--- config.mk ---
export PLATFORM = asap7
export DESIGN_NAME = fwd_operand_mux
export DESIGN_NICKNAME = d
export VERILOG_FILES = /design/src/rtl/fwd_operand_mux.sv
export SDC_FILE = /design/constraint.sdc
export NUM_CORES = 1
export LEC_CHECK = 0
export BUFFER_PORTS_ARGS = -buffer_cell BUFx4_ASAP7_75t_R
export CAP_MARGIN = 20
export CORE_MARGIN = 1.5
export CORE_UTILIZATION = 50
export CORNER = TC
export CTS_CLUSTER_SIZE = 16
export DETAILED_ROUTE_END_ITERATION = 7
export PLACE_DENSITY = 0.91
export SLEW_MARGIN = 20
export SYNTH_ARGS = -nofsm -noshare
export SYNTH_HDL_FRONTEND = slang
export SYNTH_HIERARCHICAL = 1
export SYNTH_MINIMUM_KEEP_SIZE = 0
export SYNTH_SLANG_ARGS = --single-unit
export TNS_END_PERCENT = 100
--- constraint.sdc ---
# times in ps, capacitances in fF
create_clock -name clk -period 470 [get_ports clk]
set_clock_uncertainty 5 [all_clocks]
set_input_delay 23.5 -clock clk [delete_from_list [all_inputs] [get_ports clk]]
set_output_delay 23.5 -clock clk [all_outputs]
set_load 0.5 [all_outputs]
--- src/rtl/fwd_operand_mux.sv ---
// Registered operand forwarder for the ID/EX boundary: per-operand priority select
// (EX > MEM > [WB] > regfile) plus a saturating forward-hit counter. Optional WB source: FWD_WB_EN.

module fwd_operand_sel #(
    parameter int DATA_W   = 64,
    parameter int ADDR_W   = 5,
    parameter int ZERO_REG = 31
) (
    input  logic [ADDR_W-1:0] src,
    input  logic [DATA_W-1:0] rf_data,
    input  logic              ex_regwrite,
    input  logic [ADDR_W-1:0] ex_rd,
    input  logic [DATA_W-1:0] ex_result,
    input  logic              mem_regwrite,
    input  logic [ADDR_W-1:0] mem_rd,
    input  logic [DATA_W-1:0] mem_result,
    input  logic              wb_regwrite,
    input  logic [ADDR_W-1:0] wb_rd,
    input  logic [DATA_W-1:0] wb_result,
    output logic [DATA_W-1:0] val,
    output logic [1:0]        code
);
`ifndef FWD_WB_EN
    logic wb_unused;
    assign wb_unused = ^{wb_regwrite, wb_rd, wb_result};
`endif

    always_comb begin
        val  = rf_data;
        code = 2'd0;
        // XZR always reads as zero, even if a producer claims to write it
        if (src == ADDR_W'(ZERO_REG)) begin
            val = '0;
        end else if (ex_regwrite && ex_rd == src) begin
            val  = ex_result;
            code = 2'd2;
        end else if (mem_regwrite && mem_rd == src) begin
            val  = mem_result;
            code = 2'd1;
        end
`ifdef FWD_WB_EN
        else if (wb_regwrite && wb_rd == src) begin
            val  = wb_result;
            code = 2'd3;
        end
`endif
    end
endmodule

module fwd_operand_mux #(
    parameter int DATA_W   = 64,
    parameter int ADDR_W   = 5,
    parameter int ZERO_REG = 31,
    parameter int CNT_W    = 16
) (
    input  logic              clk,
    input  logic              reset,
    input  logic              id_valid,
    input  logic [ADDR_W-1:0] id_rn,
    input  logic [ADDR_W-1:0] id_rm,
    input  logic [DATA_W-1:0] id_rn_data,
    input  logic [DATA_W-1:0] id_rm_data,
    input  logic              ex_regwrite,
    input  logic [ADDR_W-1:0] ex_rd,
    input  logic [DATA_W-1:0] ex_result,
    input  logic              mem_regwrite,
    input  logic [ADDR_W-1:0] mem_rd,
    input  logic [DATA_W-1:0] mem_result,
    input  logic              wb_regwrite,
    input  logic [ADDR_W-1:0] wb_rd,
    input  logic [DATA_W-1:0] wb_result,
    input  logic              stall,
    input  logic              flush,
    input  logic              cnt_clr,
    output logic              ex_valid,
    output logic [DATA_W-1:0] ex_opa,
    output logic [DATA_W-1:0] ex_opb,
    output logic [1:0]        ex_sel_a,
    output logic [1:0]        ex_sel_b,
    output logic [CNT_W-1:0]  fwd_hit_cnt
);
    // lane 0 = Rn (operand A), lane 1 = Rm (operand B)
    logic [1:0][ADDR_W-1:0] src;
    logic [1:0][DATA_W-1:0] rf_data;
    logic [1:0][DATA_W-1:0] val;
    logic [1:0][1:0]        code;

    assign src     = {id_rm, id_rn};
    assign rf_data = {id_rm_data, id_rn_data};

    for (genvar i = 0; i < 2; i++) begin : g_op
        fwd_operand_sel #(.DATA_W(DATA_W), .ADDR_W(ADDR_W), .ZERO_REG(ZERO_REG)) u_sel (
            .src(src[i]), .rf_data(rf_data[i]),
            .ex_regwrite(ex_regwrite), .ex_rd(ex_rd), .ex_result(ex_result),
            .mem_regwrite(mem_regwrite), .mem_rd(mem_rd), .mem_result(mem_result),
            .wb_regwrite(wb_regwrite), .wb_rd(wb_rd), .wb_result(wb_result),
            .val(val[i]), .code(code[i])
        );
    end

    logic             cap;
    logic [1:0]       hits;
    logic [CNT_W:0]   cnt_sum;
    logic [CNT_W-1:0] cnt_next;

    assign cap      = id_valid & ~stall & ~flush;
    assign hits     = {1'b0, code[0] != 2'd0} + {1'b0, code[1] != 2'd0};
    // one extra bit catches overflow so a +2 from max-1 clamps instead of wrapping
    assign cnt_sum  = {1'b0, fwd_hit_cnt} + {{(CNT_W-1){1'b0}}, hits};
    assign cnt_next = cnt_sum[CNT_W] ? '1 : cnt_sum[CNT_W-1:0];

    always_ff @(posedge clk or posedge reset) begin
        if (reset) begin
            ex_valid    <= 1'b0;
            ex_opa      <= '0;
            ex_opb      <= '0;
            ex_sel_a    <= 2'd0;
            ex_sel_b    <= 2'd0;
            fwd_hit_cnt <= '0;
        end else begin
            ex_valid <= cap;
            if (cap) begin
                ex_opa   <= val[0];
                ex_opb   <= val[1];
                ex_sel_a <= code[0];
                ex_sel_b <= code[1];
            end else begin
                ex_sel_a <= 2'd0;
                ex_sel_b <= 2'd0;
            end
            if (cnt_clr)
                fwd_hit_cnt <= '0;
            else if (cap)
                fwd_hit_cnt <= cnt_next;
        end
    end
endmodule

--- asap7_excerpts/config.mk ---
# Some lines of asap7/config.mk
# The design's config.mk overrides what is set with ?=.
export DONT_USE_CELLS          = *x1p*_ASAP7* *xp*_ASAP7*
export DONT_USE_CELLS          += SDF* ICG*
export PLACE_DENSITY ?= 0.60
export MIN_ROUTING_LAYER       ?= M2
export MIN_CLK_ROUTING_LAYER   ?= M4
export MAX_ROUTING_LAYER       ?= M7
--- asap7_excerpts/tech.lef ---
# Some lines of asap7/lef/asap7_tech_1x_201209.lef
LAYER M1
  TYPE ROUTING ;
  DIRECTION VERTICAL ;
  PITCH 0.036 ;
  WIDTH 0.018 ;
END M1
LAYER M2
  TYPE ROUTING ;
  DIRECTION HORIZONTAL ;
  WIDTH 0.018 ;
  PITCH 0.045 0.036 ;
END M2
LAYER M3
  TYPE ROUTING ;
  DIRECTION VERTICAL ;
  PITCH 0.036 ;
  WIDTH 0.018 ;
END M3
LAYER M4
  TYPE ROUTING ;
  DIRECTION HORIZONTAL ;
  PITCH 0.048 ;
  WIDTH 0.024 ;
END M4
LAYER M5
  TYPE ROUTING ;
  DIRECTION VERTICAL ;
  PITCH 0.048 ;
  WIDTH 0.024 ;
END M5
LAYER M6
  TYPE ROUTING ;
  DIRECTION HORIZONTAL ;
  PITCH 0.064 ;
  WIDTH 0.032 ;
END M6
LAYER M7
  TYPE ROUTING ;
  DIRECTION VERTICAL ;
  PITCH 0.064 ;
  WIDTH 0.032 ;
  TYPE ROUTING ;
  DIRECTION VERTICAL ;
END M7
# Some lines of asap7/lef/asap7sc7p5t_28_R_1x_220121a.lef
SITE asap7sc7p5t
  CLASS CORE ;
  SIZE 0.054 BY 0.270 ;
END asap7sc7p5t
--- asap7_excerpts/setRC.tcl ---
# Some lines of asap7/setRC.tcl
# kohm/um and fF/um, for estimates until the routed wires are extracted.
set_layer_rc -layer M2 -resistance 4.62311E-02 -capacitance 1.84542E-01
set_layer_rc -layer M3 -resistance 3.63251E-02 -capacitance 1.53955E-01
set_layer_rc -layer M4 -resistance 2.03083E-02 -capacitance 1.89434E-01
set_layer_rc -layer M5 -resistance 1.93005E-02 -capacitance 1.71593E-01
set_layer_rc -layer M6 -resistance 1.18619E-02 -capacitance 1.76146E-01
set_layer_rc -layer M7 -resistance 1.25311E-02 -capacitance 1.47030E-01
set_wire_rc -signal -resistance 3.23151E-02 -capacitance 1.73323E-01
set_wire_rc -clock -resistance 5.13971E-02 -capacitance 1.44549E-01
--- asap7_excerpts/cells.lib ---
/* An excerpt, not the whole library; the values are those that the flow read. Cells: for some kinds
   of gate, the type with the most total area after synthesis of the first run. Some cells of the
   worst setup path after synthesis of the first run are included. Some of that path's arcs have
   their delay table, with only the index points near the path's slews and loads. Of an arc's
   conditions, only those that set its delay on the path are kept. The other tables are samples, cut
   to their first index points. All files have the units and conditions of the first. Everything
   else is left out. */
/* asap7/lib/NLDM/asap7sc7p5t_AO_RVT_TT_nldm_211120.lib.gz */
library (asap7sc7p5t_AO_RVT_TT_nldm_211120) {
  delay_model : table_lookup;
  capacitive_load_unit (1,ff);
  leakage_power_unit : "1pW";
  time_unit : "1ps";
  voltage_unit : "1V";
  nom_temperature : 25;
  nom_voltage : 0.7;
  operating_conditions (PVT_0P7V_25C) {
    process : 1;
    temperature : 25;
    voltage : 0.7;
  }
  cell (AO221x1_ASAP7_75t_R) {
    area : 0.1458;
    leakage_power () {
      value : 116.07;
    }
    pin (Y) {
      direction : output;
      function : "(A1 * A2) + (B1 * B2) + (C)";
    }
    pin (A1) {
      direction : input;
      capacitance : 0.47191;
      rise_capacitance : 0.464921;
      fall_capacitance : 0.47191;
    }
    pin (A2) {
      direction : input;
      capacitance : 0.437606;
      rise_capacitance : 0.435392;
      fall_capacitance : 0.437606;
    }
    pin (B1) {
      direction : input;
      capacitance : 0.517836;
      rise_capacitance : 0.517645;
      fall_capacitance : 0.517836;
    }
    pin (B2) {
      direction : input;
      capacitance : 0.484954;
      rise_capacitance : 0.484954;
      fall_capacitance : 0.479405;
    }
    pin (C) {
      direction : input;
      capacitance : 0.481658;
      rise_capacitance : 0.475252;
      fall_capacitance : 0.481658;
    }
  }
}
/* asap7/lib/NLDM/asap7sc7p5t_INVBUF_RVT_TT_nldm_220122.lib.gz */
library (asap7sc7p5t_INVBUF_RVT_TT_nldm_211120) {
  lu_table_template (delay_template_7x7_x1) {
    variable_1 : input_net_transition;
    variable_2 : total_output_net_capacitance;
  }
  cell (BUFx2_ASAP7_75t_R) {
    area : 0.0729;
    pin (Y) {
      direction : output;
      function : "A";
      timing () {
        related_pin : "A";
        timing_sense : positive_unate;
        timing_type : combinational;
        cell_fall (delay_template_7x7_x1) {
          index_1 ("10, 20");
          index_2 ("2.88, 5.76, 11.52, 23.04");
          values ( \
            "23.2247, 28.4881, 38.1668, 57.0363", \
            "26.8191, 32.0155, 41.7962, 60.6564" \
          );
        }
      }
    }
    pin (A) {
      direction : input;
      capacitance : 0.534279;
      rise_capacitance : 0.534279;
      fall_capacitance : 0.53423;
    }
  }
}
/* asap7/lib/NLDM/asap7sc7p5t_OA_RVT_TT_nldm_211120.lib.gz */
library (asap7sc7p5t_OA_RVT_TT_nldm_211120) {
  cell (OA211x2_ASAP7_75t_R) {
    area : 0.11664;
    leakage_power () {
      value : 158.446;
    }
    pin (Y) {
      direction : output;
      function : "(A1 * B * C) + (A2 * B * C)";
    }
    pin (A1) {
      direction : input;
      capacitance : 0.488092;
      rise_capacitance : 0.483123;
      fall_capacitance : 0.488092;
    }
    pin (A2) {
      direction : input;
      capacitance : 0.516908;
      rise_capacitance : 0.516651;
      fall_capacitance : 0.516908;
    }
    pin (B) {
      direction : input;
      capacitance : 0.393812;
      rise_capacitance : 0.393812;
      fall_capacitance : 0.387549;
    }
    pin (C) {
      direction : input;
      capacitance : 0.404454;
      rise_capacitance : 0.404454;
      fall_capacitance : 0.395856;
    }
  }
}
/* asap7/lib/NLDM/asap7sc7p5t_SEQ_RVT_TT_nldm_220123.lib */
library (asap7sc7p5t_SEQ_RVT_TT_nldm_220123) {
  power_lut_template (passive_power_template_7x1) {
    variable_1 : input_transition_time;
  }
  cell (DFFASRHQNx1_ASAP7_75t_R) {
    area : 0.37908;
    leakage_power () {
      value : 288.555;
    }
    pin (QN) {
      direction : output;
      function : "IQN";
    }
    pin (CLK) {
      direction : input;
      capacitance : 0.462899;
      rise_capacitance : 0.462899;
      fall_capacitance : 0.461096;
      internal_power () {
        when : "(!D * !RESETN * !SETN * !QN)";
        rise_power (passive_power_template_7x1) {
          index_1 ("5, 10");
          values ( \
            "0.267014, 0.264108" \
          );
        }
      }
    }
    pin (D) {
      direction : input;
      capacitance : 0.561679;
      rise_capacitance : 0.561679;
      fall_capacitance : 0.558755;
    }
    pin (RESETN) {
      direction : input;
      capacitance : 0.73979;
      rise_capacitance : 0.73979;
      fall_capacitance : 0.737324;
    }
    pin (SETN) {
      direction : input;
      capacitance : 1.07945;
      rise_capacitance : 1.07724;
      fall_capacitance : 1.07945;
    }
    ff (IQN,IQNN) {
      clear : "!SETN";
      clocked_on : "CLK";
      next_state : "!D";
      preset : "!RESETN";
    }
  }
}
/* asap7/lib/NLDM/asap7sc7p5t_SIMPLE_RVT_TT_nldm_211120.lib.gz */
library (asap7sc7p5t_SIMPLE_RVT_TT_nldm_211120) {
  lu_table_template (delay_template_7x7_x1) {
    variable_1 : input_net_transition;
    variable_2 : total_output_net_capacitance;
  }
  cell (AND3x1_ASAP7_75t_R) {
    area : 0.08748;
    leakage_power () {
      value : 100.76;
    }
    pin (Y) {
      direction : output;
      function : "(A * B * C)";
    }
    pin (A) {
      direction : input;
      capacitance : 0.589755;
      rise_capacitance : 0.589102;
      fall_capacitance : 0.589755;
    }
    pin (B) {
      direction : input;
      capacitance : 0.553015;
      rise_capacitance : 0.553015;
      fall_capacitance : 0.541101;
    }
    pin (C) {
      direction : input;
      capacitance : 0.55229;
      rise_capacitance : 0.55229;
      fall_capacitance : 0.539277;
    }
  }
  cell (AND4x1_ASAP7_75t_R) {
    area : 0.10206;
    pin (Y) {
      direction : output;
      function : "(A * B * C * D)";
      timing () {
        related_pin : "D";
        timing_sense : positive_unate;
        timing_type : combinational;
        cell_rise (delay_template_7x7_x1) {
          index_1 ("10, 20, 40");
          index_2 ("1.44, 2.88");
          values ( \
            "34.6569, 41.6379", \
            "36.2086, 43.1849", \
            "38.8643, 45.865" \
          );
        }
      }
    }
    pin (A) {
      direction : input;
      capacitance : 0.59462;
      rise_capacitance : 0.593463;
      fall_capacitance : 0.59462;
    }
    pin (B) {
      direction : input;
      capacitance : 0.552521;
      rise_capacitance : 0.552521;
      fall_capacitance : 0.541169;
    }
    pin (C) {
      direction : input;
      capacitance : 0.549304;
      rise_capacitance : 0.549304;
      fall_capacitance : 0.53609;
    }
    pin (D) {
      direction : input;
      capacitance : 0.567779;
      rise_capacitance : 0.567779;
      fall_capacitance : 0.554802;
    }
  }
  cell (FAx1_ASAP7_75t_R) {
    area : 0.20412;
    pin (CON) {
      direction : output;
      function : "(!A * !B) + (!A * !CI) + (!B * !CI)";
      timing () {
        related_pin : "B";
        timing_sense : negative_unate;
        timing_type : combinational;
        when : "(!A * CI)";
        cell_rise (delay_template_7x7_x1) {
          index_1 ("10, 20, 40");
          index_2 ("1.44, 2.88");
          values ( \
            "27.8644, 39.2851", \
            "31.0582, 42.4856", \
            "37.3889, 48.8179" \
          );
        }
      }
    }
    pin (SN) {
      direction : output;
      function : "(A * B * !CI) + (A * !B * CI) + (!A * B * CI) + (!A * !B * !CI)";
    }
    pin (A) {
      direction : input;
      capacitance : 1.82696;
      rise_capacitance : 1.82329;
      fall_capacitance : 1.82696;
    }
    pin (B) {
      direction : input;
      capacitance : 1.99671;
      rise_capacitance : 1.99586;
      fall_capacitance : 1.99671;
    }
    pin (CI) {
      direction : input;
      capacitance : 1.49446;
      rise_capacitance : 1.4923;
      fall_capacitance : 1.49446;
    }
  }
  cell (OR2x2_ASAP7_75t_R) {
    area : 0.08748;
    leakage_power () {
      value : 150.186;
    }
    pin (Y) {
      direction : output;
      function : "(A) + (B)";
    }
    pin (A) {
      direction : input;
      capacitance : 0.506717;
      rise_capacitance : 0.495458;
      fall_capacitance : 0.506717;
    }
    pin (B) {
      direction : input;
      capacitance : 0.520764;
      rise_capacitance : 0.520764;
      fall_capacitance : 0.519559;
    }
  }
  cell (XNOR2x1_ASAP7_75t_R) {
    area : 0.17496;
    pin (Y) {
      direction : output;
      function : "(A * B) + (!A * !B)";
      timing () {
        related_pin : "B";
        timing_sense : positive_unate;
        timing_type : combinational;
        when : "A";
        cell_rise (delay_template_7x7_x1) {
          index_1 ("5, 10, 20");
          index_2 ("0.72, 1.44");
          values ( \
            "19.3658, 21.4455", \
            "20.511, 22.589", \
            "22.8288, 24.8575" \
          );
        }
      }
    }
    pin (A) {
      direction : input;
      capacitance : 1.51956;
      rise_capacitance : 1.48636;
      fall_capacitance : 1.51956;
    }
    pin (B) {
      direction : input;
      capacitance : 1.51635;
      rise_capacitance : 1.50544;
      fall_capacitance : 1.51635;
    }
  }
}
; Use of the excerpt's cells after synthesis of the first run
[synth_cells_by_type]
columns = lib_cell, count, area_um2
row1 = DFFASRHQNx1, 149, 56.483
row2 = AO221x1, 128, 18.662
row3 = OA211x2, 132, 15.396
row4 = AND3x1, 132, 11.547
row5 = OR2x2, 130, 11.372
row6 = BUFx2, 102, 7.436
row7 = XNOR2x1, 10, 1.750
row8 = AND4x1, 10, 1.021
row9 = FAx1, 1, 0.204
row10 = types not in the excerpt (27), 402, 35.138
row11 = all cells, 1196, 159.009

; Slew, load and delay along the worst setup path after synthesis of the first run
; No wires, ideal clock.
[synth_path_start]
kind = input to register
input_arrival_ps = 23.5
[synth_arcs]
columns = lib_cell, pins, edges, input_transition_ps, load_cap_fF, cell_delay_ps
row1 = XNOR2x1, B -> Y, rise -> rise, 0.0, 0.57, 17.8
row2 = AND4x2, D -> Y, rise -> rise, 12.3, 3.20, 42.7
row3 = BUFx3, A -> Y, rise -> rise, 24.9, 5.10, 27.3
row4 = BUFx2, A -> Y, rise -> rise, 19.4, 4.93, 29.6
row5 = AND4x1, D -> Y, rise -> rise, 25.5, 1.45, 37.0
row6 = NOR2x1, A -> Y, rise -> fall, 21.1, 2.00, 18.6
row7 = FAx1, B -> CON, fall -> rise, 21.0, 2.65, 41.0
row8 = INVx1, A -> Y, rise -> fall, 67.3, 1.57, 22.6
row9 = OR5x1, D -> Y, fall -> fall, 25.4, 0.53, 47.6
row10 = BUFx2, A -> Y, fall -> fall, 14.9, 5.98, 30.6
row11 = OR5x1, D -> Y, fall -> fall, 24.4, 1.48, 53.4
row12 = OA211x2, A2 -> Y, fall -> fall, 22.1, 0.56, 34.1
[synth_path_end]
t_arrival_ps = 425.8
required_time_ps = 456.5
slack_ps = 30.7

==> summary.txt, run 1 <==
Min path
  – Hold Crit Endpoint: ex_sel_a[0]$_DFF_PP0_
  – Hold path start: ex_regwrite
  – HP Class: primary input to flip-flop
  – WHS Path Cells: 5

Worst setup path
  – Reg-to-reg startpoint: fwd_hit_cnt[0]$_DFFE_PP0P_
  – Worst setup EP type: flip-flop
  – Flop2flop setup slack: between 100 and 150 ps
  – Critical path type: primary input to flip-flop
  – CP arrival: 438 ps
  – Critical R2R Capture: fwd_hit_cnt[14]$_DFFE_PP0P_
  – Worst endpoint required time: ~540 ps
  – CP startpoint kind: primary input
  – Worst-case reg-to-reg path depth: 5
  – Worst-path maximum fanout: 10

Clock tree
  – CTS clk-pin slew, worst paths: approximately 16 ps
  – CTS buffer count: 17
  – TritonCTS clock tree: built
  – H-tree levels: 4
  – Clk Latency, worst-skew pair: approximately 86 ps
  – CTS Root Cell: BUFx4
  – Setup Fix Bufs, Post-CTS: 0
  – CTS sink count: ~150
  – Clock tree buffer depth: 2

STA
  – Fin. max-slew vios: 0
  – Final Cycle Share: between 70% and 80%
  – Setup TNS: 0 ps
  – Worst-Margin Slew: 280 ps
  – Final hold viol count: 0
  – Tmin final: 371 ps
  – Max transition margin: about 12%
  – RSZ-0062 raised after global routing: no
  – Final setup fails: 0
  – F_max: ~2.7 GHz
  – Fin Hold WS: 8.09 ps

Pwr
  – Pwr Density: just under 6000 mW/mm2
  – Pleak: 172 nW
  – Worst VDD drop: between 2 and 2.5 mV

Floorplanning
  – Starting Density: 50.8%
  – Die Ht: approximately 21 um
  – Core area: about 310 um2
  – I/O pins: around 500
  – Row Count: 65
  – Horiz. Die Dim: between 20 and 25 um
  – DIE AREA: between 400 and 500 um2

Finish
  – Syn-to-layout area delta: 32.7%
  – Share of cells above drive strength 1: approximately 54%
  – Ant. Diodes: 0
  – Net count, final: 2062
  – Post-Route Utilization: 67.5%

Global route
  – Global-route wire length before repair: 7.70 mm
  – Total GRT Usage: 14.1%
  – Gr ovfl total: 0
  – Vias in the first global route: ~13000
  – Largest net degree at the start of global routing: approximately 80

Synth
  – Cell area after synthesis: 159 um2
  – Cell with the most instances after synthesis: INVx1
  – Seq/Total Area, Yosys: around 36%
  – Yosys top cell area share: 35.5%
  – Most frequent cells after synthesis: INVx1, DFFASRHQNx1, OA21x2
  – Ys flop type: DFFASRHQNx1
  – Avg Synthesized Cell Area: around 0.13 um2
  – Synth Register Bits: 149
  – Synth area leader: DFFASRHQNx1
  – Post-synthesis cell type count: 36
  – Top cells by area, synth: DFFASRHQNx1, AO221x1, OA211x2
  – Synth Instances: between 1000 and 1500
  – Ys async rst share: 100%
  – YS warnings: 34

Detailed routing
  – DRC Markers: 0
  – Top sig layer: M6
  – Pre-antenna DRT Iters: 6
  – Routed wl M3: ~2.4 mm
  – First DRT Iteration DRCs: between 500 and 600
  – ANT nets after route: 0
  – Via count: roughly 15000
  – M4 WL: between 1 and 1.5 mm
  – DR vias/cell: between 8 and 9
  – M2 wire length: ~1.5 mm
  – Drt wl/cell: 2.91 um
  – Post-Route WL: roughly 5.4 mm

Placed design
  – Buffers on Ports: approximately 430
  – GP Congestion: 0.597
  – HPWL Detailed: 3.70 mm

Outcome
  – Outcome: finished clean

Run
  – Max-cap viol count: 0
==> layer usage <==
metal,up-vias,global-route usage [%]
M2,7714,30.5
M5,9,6.61
M3,1970,26.4
M4,393,6.32
M7,-,0
M6,0,0
M1,5180,-
==> critical path, cell delays in order <==
cell	delay [ps]
BUFx2	16
BUFx4	29
OA222x2	32
AND3x1	18
NAND2x1	13
AND4x1	38
NOR2x1	19
FAx1	44
INVx1	26
OR5x1	80
OR5x1	61
OA211x2	35
==> final cells by class <==
cell class	instances	area, um2
fill	1565	102
multi-input combinational	751	82.7
sequential	149	56.5
timing repair buffer	474	49.0
inverter	165	7.30
tie	149	6.52
clock buffer	20	3.89
tap	130	3.79
clock inverter	12	1.37
==> registers in the layout, indices dropped and copies added, names as in the netlist <==
register     flops
ex_opa          64
ex_opb          64
ex_sel_a         2
ex_sel_b         2
ex_valid         1
fwd_hit_cnt     16
==> logic make-up (layout without fill, tap and decap cells) <==
family | Yosys count | after routing | share of synthesized area, %
flops | 149 | 149 | 35.5
buf+inv | 295 | 671 | 12.5
compound gates | 414 | 414 | 32.2
xor+xnor | 14 | 14 | 1.50
simple gates | 322 | 322 | 18.2
fa+ha+maj | 1 | 1 | 0.128
other cells | 1 | 149 | 0.0275
==> layout by cell type, fill, tap and decap left out, types with 3 or more instances in the layout <==
master and n:
AND2x2 13, AND3x1 132, AND4x1 10, AND4x2 5, AO221x1 128, AOI211x1 6
AOI221x1 5, BUFx10 17, BUFx16f 5, BUFx2 13, BUFx3 21, BUFx4 433
BUFx8 3, DFFASRHQNx1 149, INVx1 163, INVx3 3, INVx4 3, INVx5 5
NAND2x1 7, NOR2x1 5, OA211x2 132, OA21x2 133, OR2x2 130, OR3x1 4
OR4x1 8, TIEHIx1 149, XNOR2x1 10, XNOR2x2 4
==> where the power goes <==
part           internal [mW]  switching (mW)  total, mW
Sequential             0.397          0.0176      0.414
Clock                  0.184           0.162      0.346
Combinational          0.287           0.185      0.471
Total                  0.867           0.365       1.23
==> stage by stage <==
stage	setup slack [ps]	total power [mW]	cell area, um2	std cells
final	99.2	1.23	211	1850
after global routing	93.9	1.27	211	1850
after CTS	106	1.23	209	1844
after detailed placement	27.7	0.882	203	1800
after global placement	33.5	0.876	203	1800
after floorplan	30.7	0.678	165	1344
==> what timing repair did <==
item	in CTS	in global routing
gates resized for setup	0	0
hold buffers	12	1
hold endpoints to repair	84	2
==> worst max path at each step <==
stage | slack, ps | to | from | cells after the start
final | 99 | fwd_hit_cnt[14]$_DFFE_PP0P_ | id_rm[0] | 12
after global placement | 34 | fwd_hit_cnt[14]$_DFFE_PP0P_ | id_rn[4] | 12
after CTS | 106 | fwd_hit_cnt[14]$_DFFE_PP0P_ | id_rm[0] | 12
after global routing | 94 | fwd_hit_cnt[14]$_DFFE_PP0P_ | id_rm[0] | 12
after detailed placement | 28 | fwd_hit_cnt[14]$_DFFE_PP0P_ | id_rm[3] | 12
after floorplan | 31 | fwd_hit_cnt[14]$_DFFE_PP0P_ | id_rn[1] | 12
Power figures use the tool's default switching activity.
==> inputs of run 2 (changes only) <==
==> constraint.sdc (replaced) <==
# times in ps, capacitances in fF
create_clock -name clk -period 375 [get_ports clk]
set_clock_uncertainty 5 [all_clocks]
set_input_delay 18.75 -clock clk [delete_from_list [all_inputs] [get_ports clk]]
set_output_delay 18.75 -clock clk [all_outputs]
set_load 0.5 [all_outputs]
==> run 2 against run 1 <==
Against the previous run: clock-buffer cell count increased by 1; clock power up 20%; critical endpoint is now fwd_hit_cnt[15]$_DFFE_PP0P_; sequential share of layout area down 0.67 points; non-clock buffer count rose by 85; wire length up 3.0%; die area unchanged.
==> summary.txt, run 2 (synthesis gave the netlist of run 1 again) <==
Outcome
  – Outcome: finished clean

STA
  – Fin Hold WS: 6.82 ps (-1.26 ps)
  – Final setup fails: 0 (unchanged)
  – Final worst slack: 17.7 ps (-81.6 ps)
  – RSZ-0062 raised after global routing: no
  – Setup TNS: 0 ps (unchanged)
  – Final hold viol count: 0 (unchanged)
  – F_max: around 2.8 GHz
  – Tmin final: approximately 360 ps
  – Fin. max-slew vios: 0 (unchanged)
  – Worst-Margin Slew: 293 ps (+12.5 ps)
  – Final Cycle Share: between 90% and 100%
  – Max transition margin: 8.46% (-3.9 points)

Floorplanning
  – I/O pins: 503 (unchanged)
  – Horiz. Die Dim: 20.8 um (unchanged)
  – Core area: 313 um2 (unchanged)
  – Die Ht: 20.8 um (unchanged)
  – Row Count: 65 (unchanged)
  – DIE AREA: 434 um2 (unchanged)
  – Starting Density: 50.8% (unchanged)

Worst setup path
  – CP Depth: 13 (+1)
  – Reg-to-reg startpoint: fwd_hit_cnt[0]$_DFFE_PP0P_
  – Worst-path maximum fanout: 5 (-5)
  – Worst setup path startpoint: id_rm[0]
  – Worst-case reg-to-reg path depth: 6 (+1)
  – Worst setup EP type: flip-flop
  – Worst endpoint required time: 432 ps (-105 ps)
  – CP startpoint kind: primary input
  – CP max stage delay: 67 ps (-13 ps)
  – Bufs and invs on worst path: 4 (+1)
  – CP arrival: 414 ps (-23 ps)
  – Critical path type: primary input to flip-flop
  – Worst path slowest cell: OR5x1
  – CP Cell Sequence: BUFx2 -> BUFx4 -> OA222x2 -> AND3x1 -> NAND2x1 -> AND4x1 -> NOR2x1 -> FAx1 -> INVx1 -> OR5x1 -> OR5x1 -> AOI21x1 -> BUFx2
  – Family with the most delay on the worst path: simple AND/OR/NAND/NOR gates

Pwr
  – Design Power: 1.54 mW (+25%)
  – Pwr Density: 7110 mW/mm2 (+22%)
  – Worst VDD drop: 3.47 mV (+41%)
  – Pleak: 177 nW (+3.3%)

Clock tree
  – CTS clk-pin slew, worst paths: 16 ps (about the same)
  – H-tree levels: 4 (unchanged)
  – CTS sink count: 149 (unchanged)
  – Setup Fix Bufs, Post-CTS: 0 (unchanged)
  – TritonCTS clock tree: built
  – CTS buffer count: 17 (unchanged)
  – Clock tree buffer depth: 2 (unchanged)
  – # hold bufs at CTS: 39 (+27)
  – Clk Latency, worst-skew pair: 86 ps (about the same)
  – Resize count post-CTS: 0 (unchanged)
  – CTS Root Cell: BUFx4

Detailed routing
  – Drt wl/cell: 2.86 um (-1.5%)
  – Post-Route WL: 5.54 mm (+3.0%)
  – Via count: 15649 (+2.5%)
  – DR vias/cell: 8.09 (-2.0%)
  – Routed wl M3: 2.54 mm (+5.4%)
  – M4 WL: 1.10 mm (+6.5%)
  – DRC Markers: 0 (unchanged)
  – M2 wire length: 1.46 mm (-1.0%)
  – First DRT Iteration DRCs: 594 (+0.34%)
  – ANT nets after route: 0 (unchanged)
  – Pre-antenna DRT Iters: 5 (-1)

Placed design
  – Dpl cells: 1815 (+0.83%)
  – Pre-CTS WS: -53.2 ps (-80.9 ps)
  – Buffers on Ports: 432 (unchanged)
  – GP Congestion: 0.613 (+2.7%)
  – Placed inst area: 205 um2 (+0.90%)
  – HPWL Detailed: 3.76 mm (+1.8%)

Finish
  – Ant. Diodes: 0 (unchanged)
  – Commonest non-fill, non-tap cell in the layout: BUFx4
  – Register area: 56.5 um2 (unchanged)
  – Net count, final: 2147 (+4.1%)
  – Syn-to-layout area delta: 36.1%
  – Multi-input gate area: 82.7 um2 (about the same)
  – Fill count: 1486 (-5.0%)
  – Biggest regs: ex_opa x64, ex_opb x64, fwd_hit_cnt x16
  – Share of cells above drive strength 1: 56.5% (+2.4 points)
  – Layout Cells excl Fill: 1935 (+4.6%)
  – Post-Route Utilization: 69.2% (+1.7 points)
  – Final instance area: 216 um2 (+2.6%)
  – Most frequent cells in the layout: BUFx4, INVx1, DFFASRHQNx1, TIEHIx1, OA21x2

Global route
  – Total GRT Usage: 14.5% (+0.42 points)
  – Global-route wire length before repair: 7.91 mm (+2.7%)
  – Vias in the first global route: 13671 (+2.3%)
  – Gr ovfl total: 0 (unchanged)
  – Largest net degree at the start of global routing: 66 (-15%)

Min path
  – Hold path start: id_rn[0]
  – WHS Path Cells: 5 (unchanged)
  – HP Class: primary input to flip-flop

Run
  – Max-cap viol count: 0 (unchanged)
[run 2: path summary, 6_finish.rpt]
check | end | slack [ps]
hold / removal | ex_sel_a[1]$_DFF_PP0_ | 7
min in group asynchronous | ex_opa[33]$_DFFE_PP0P_ | 21
hold reg to reg | ex_opa[1]$_DFFE_PP0P_ | 67
max in group asynchronous | ex_opa[63]$_DFFE_PP0P_ | 225
setup / recovery | fwd_hit_cnt[15]$_DFFE_PP0P_ | 18
setup reg to reg | fwd_hit_cnt[15]$_DFFE_PP0P_ | 37
[run 2: routing by layer]
metal  GRT usage (%)  up-vias
M7                 0        -
M6                 0        0
M5              6.54        2
M4              6.29      397
M3              28.0     2089
M2              30.9     7808
M1                 -     5353
[run 2: cell type report]
| class | instances | area share, % |
|---|---|---|
| multi-input cells | 751 | 38.2 |
| well taps | 130 | 1.75 |
| flip-flops and latches | 149 | 26.1 |
| repair buffers | 559 | 25.3 |
| clock inverters | 11 | 0.431 |
| clock buffers | 21 | 1.75 |
| inverters | 165 | 3.40 |
| tie cells | 149 | 3.01 |
[run 2: power breakdown]
group / internal (mW) / total (mW) / switching (mW)
clock network: 0.218 / 0.414 / 0.195
logic: 0.367 / 0.606 / 0.239
registers: 0.497 / 0.520 / 0.0225
[run 2: worst register-to-register path: stages (launching register included)]
cell and delay [ps]:
DFFASRHQNx1 76, FAx1 52, INVx1 27, OR5x1 67, OR5x1 56, AOI21x1 15
BUFx2 21
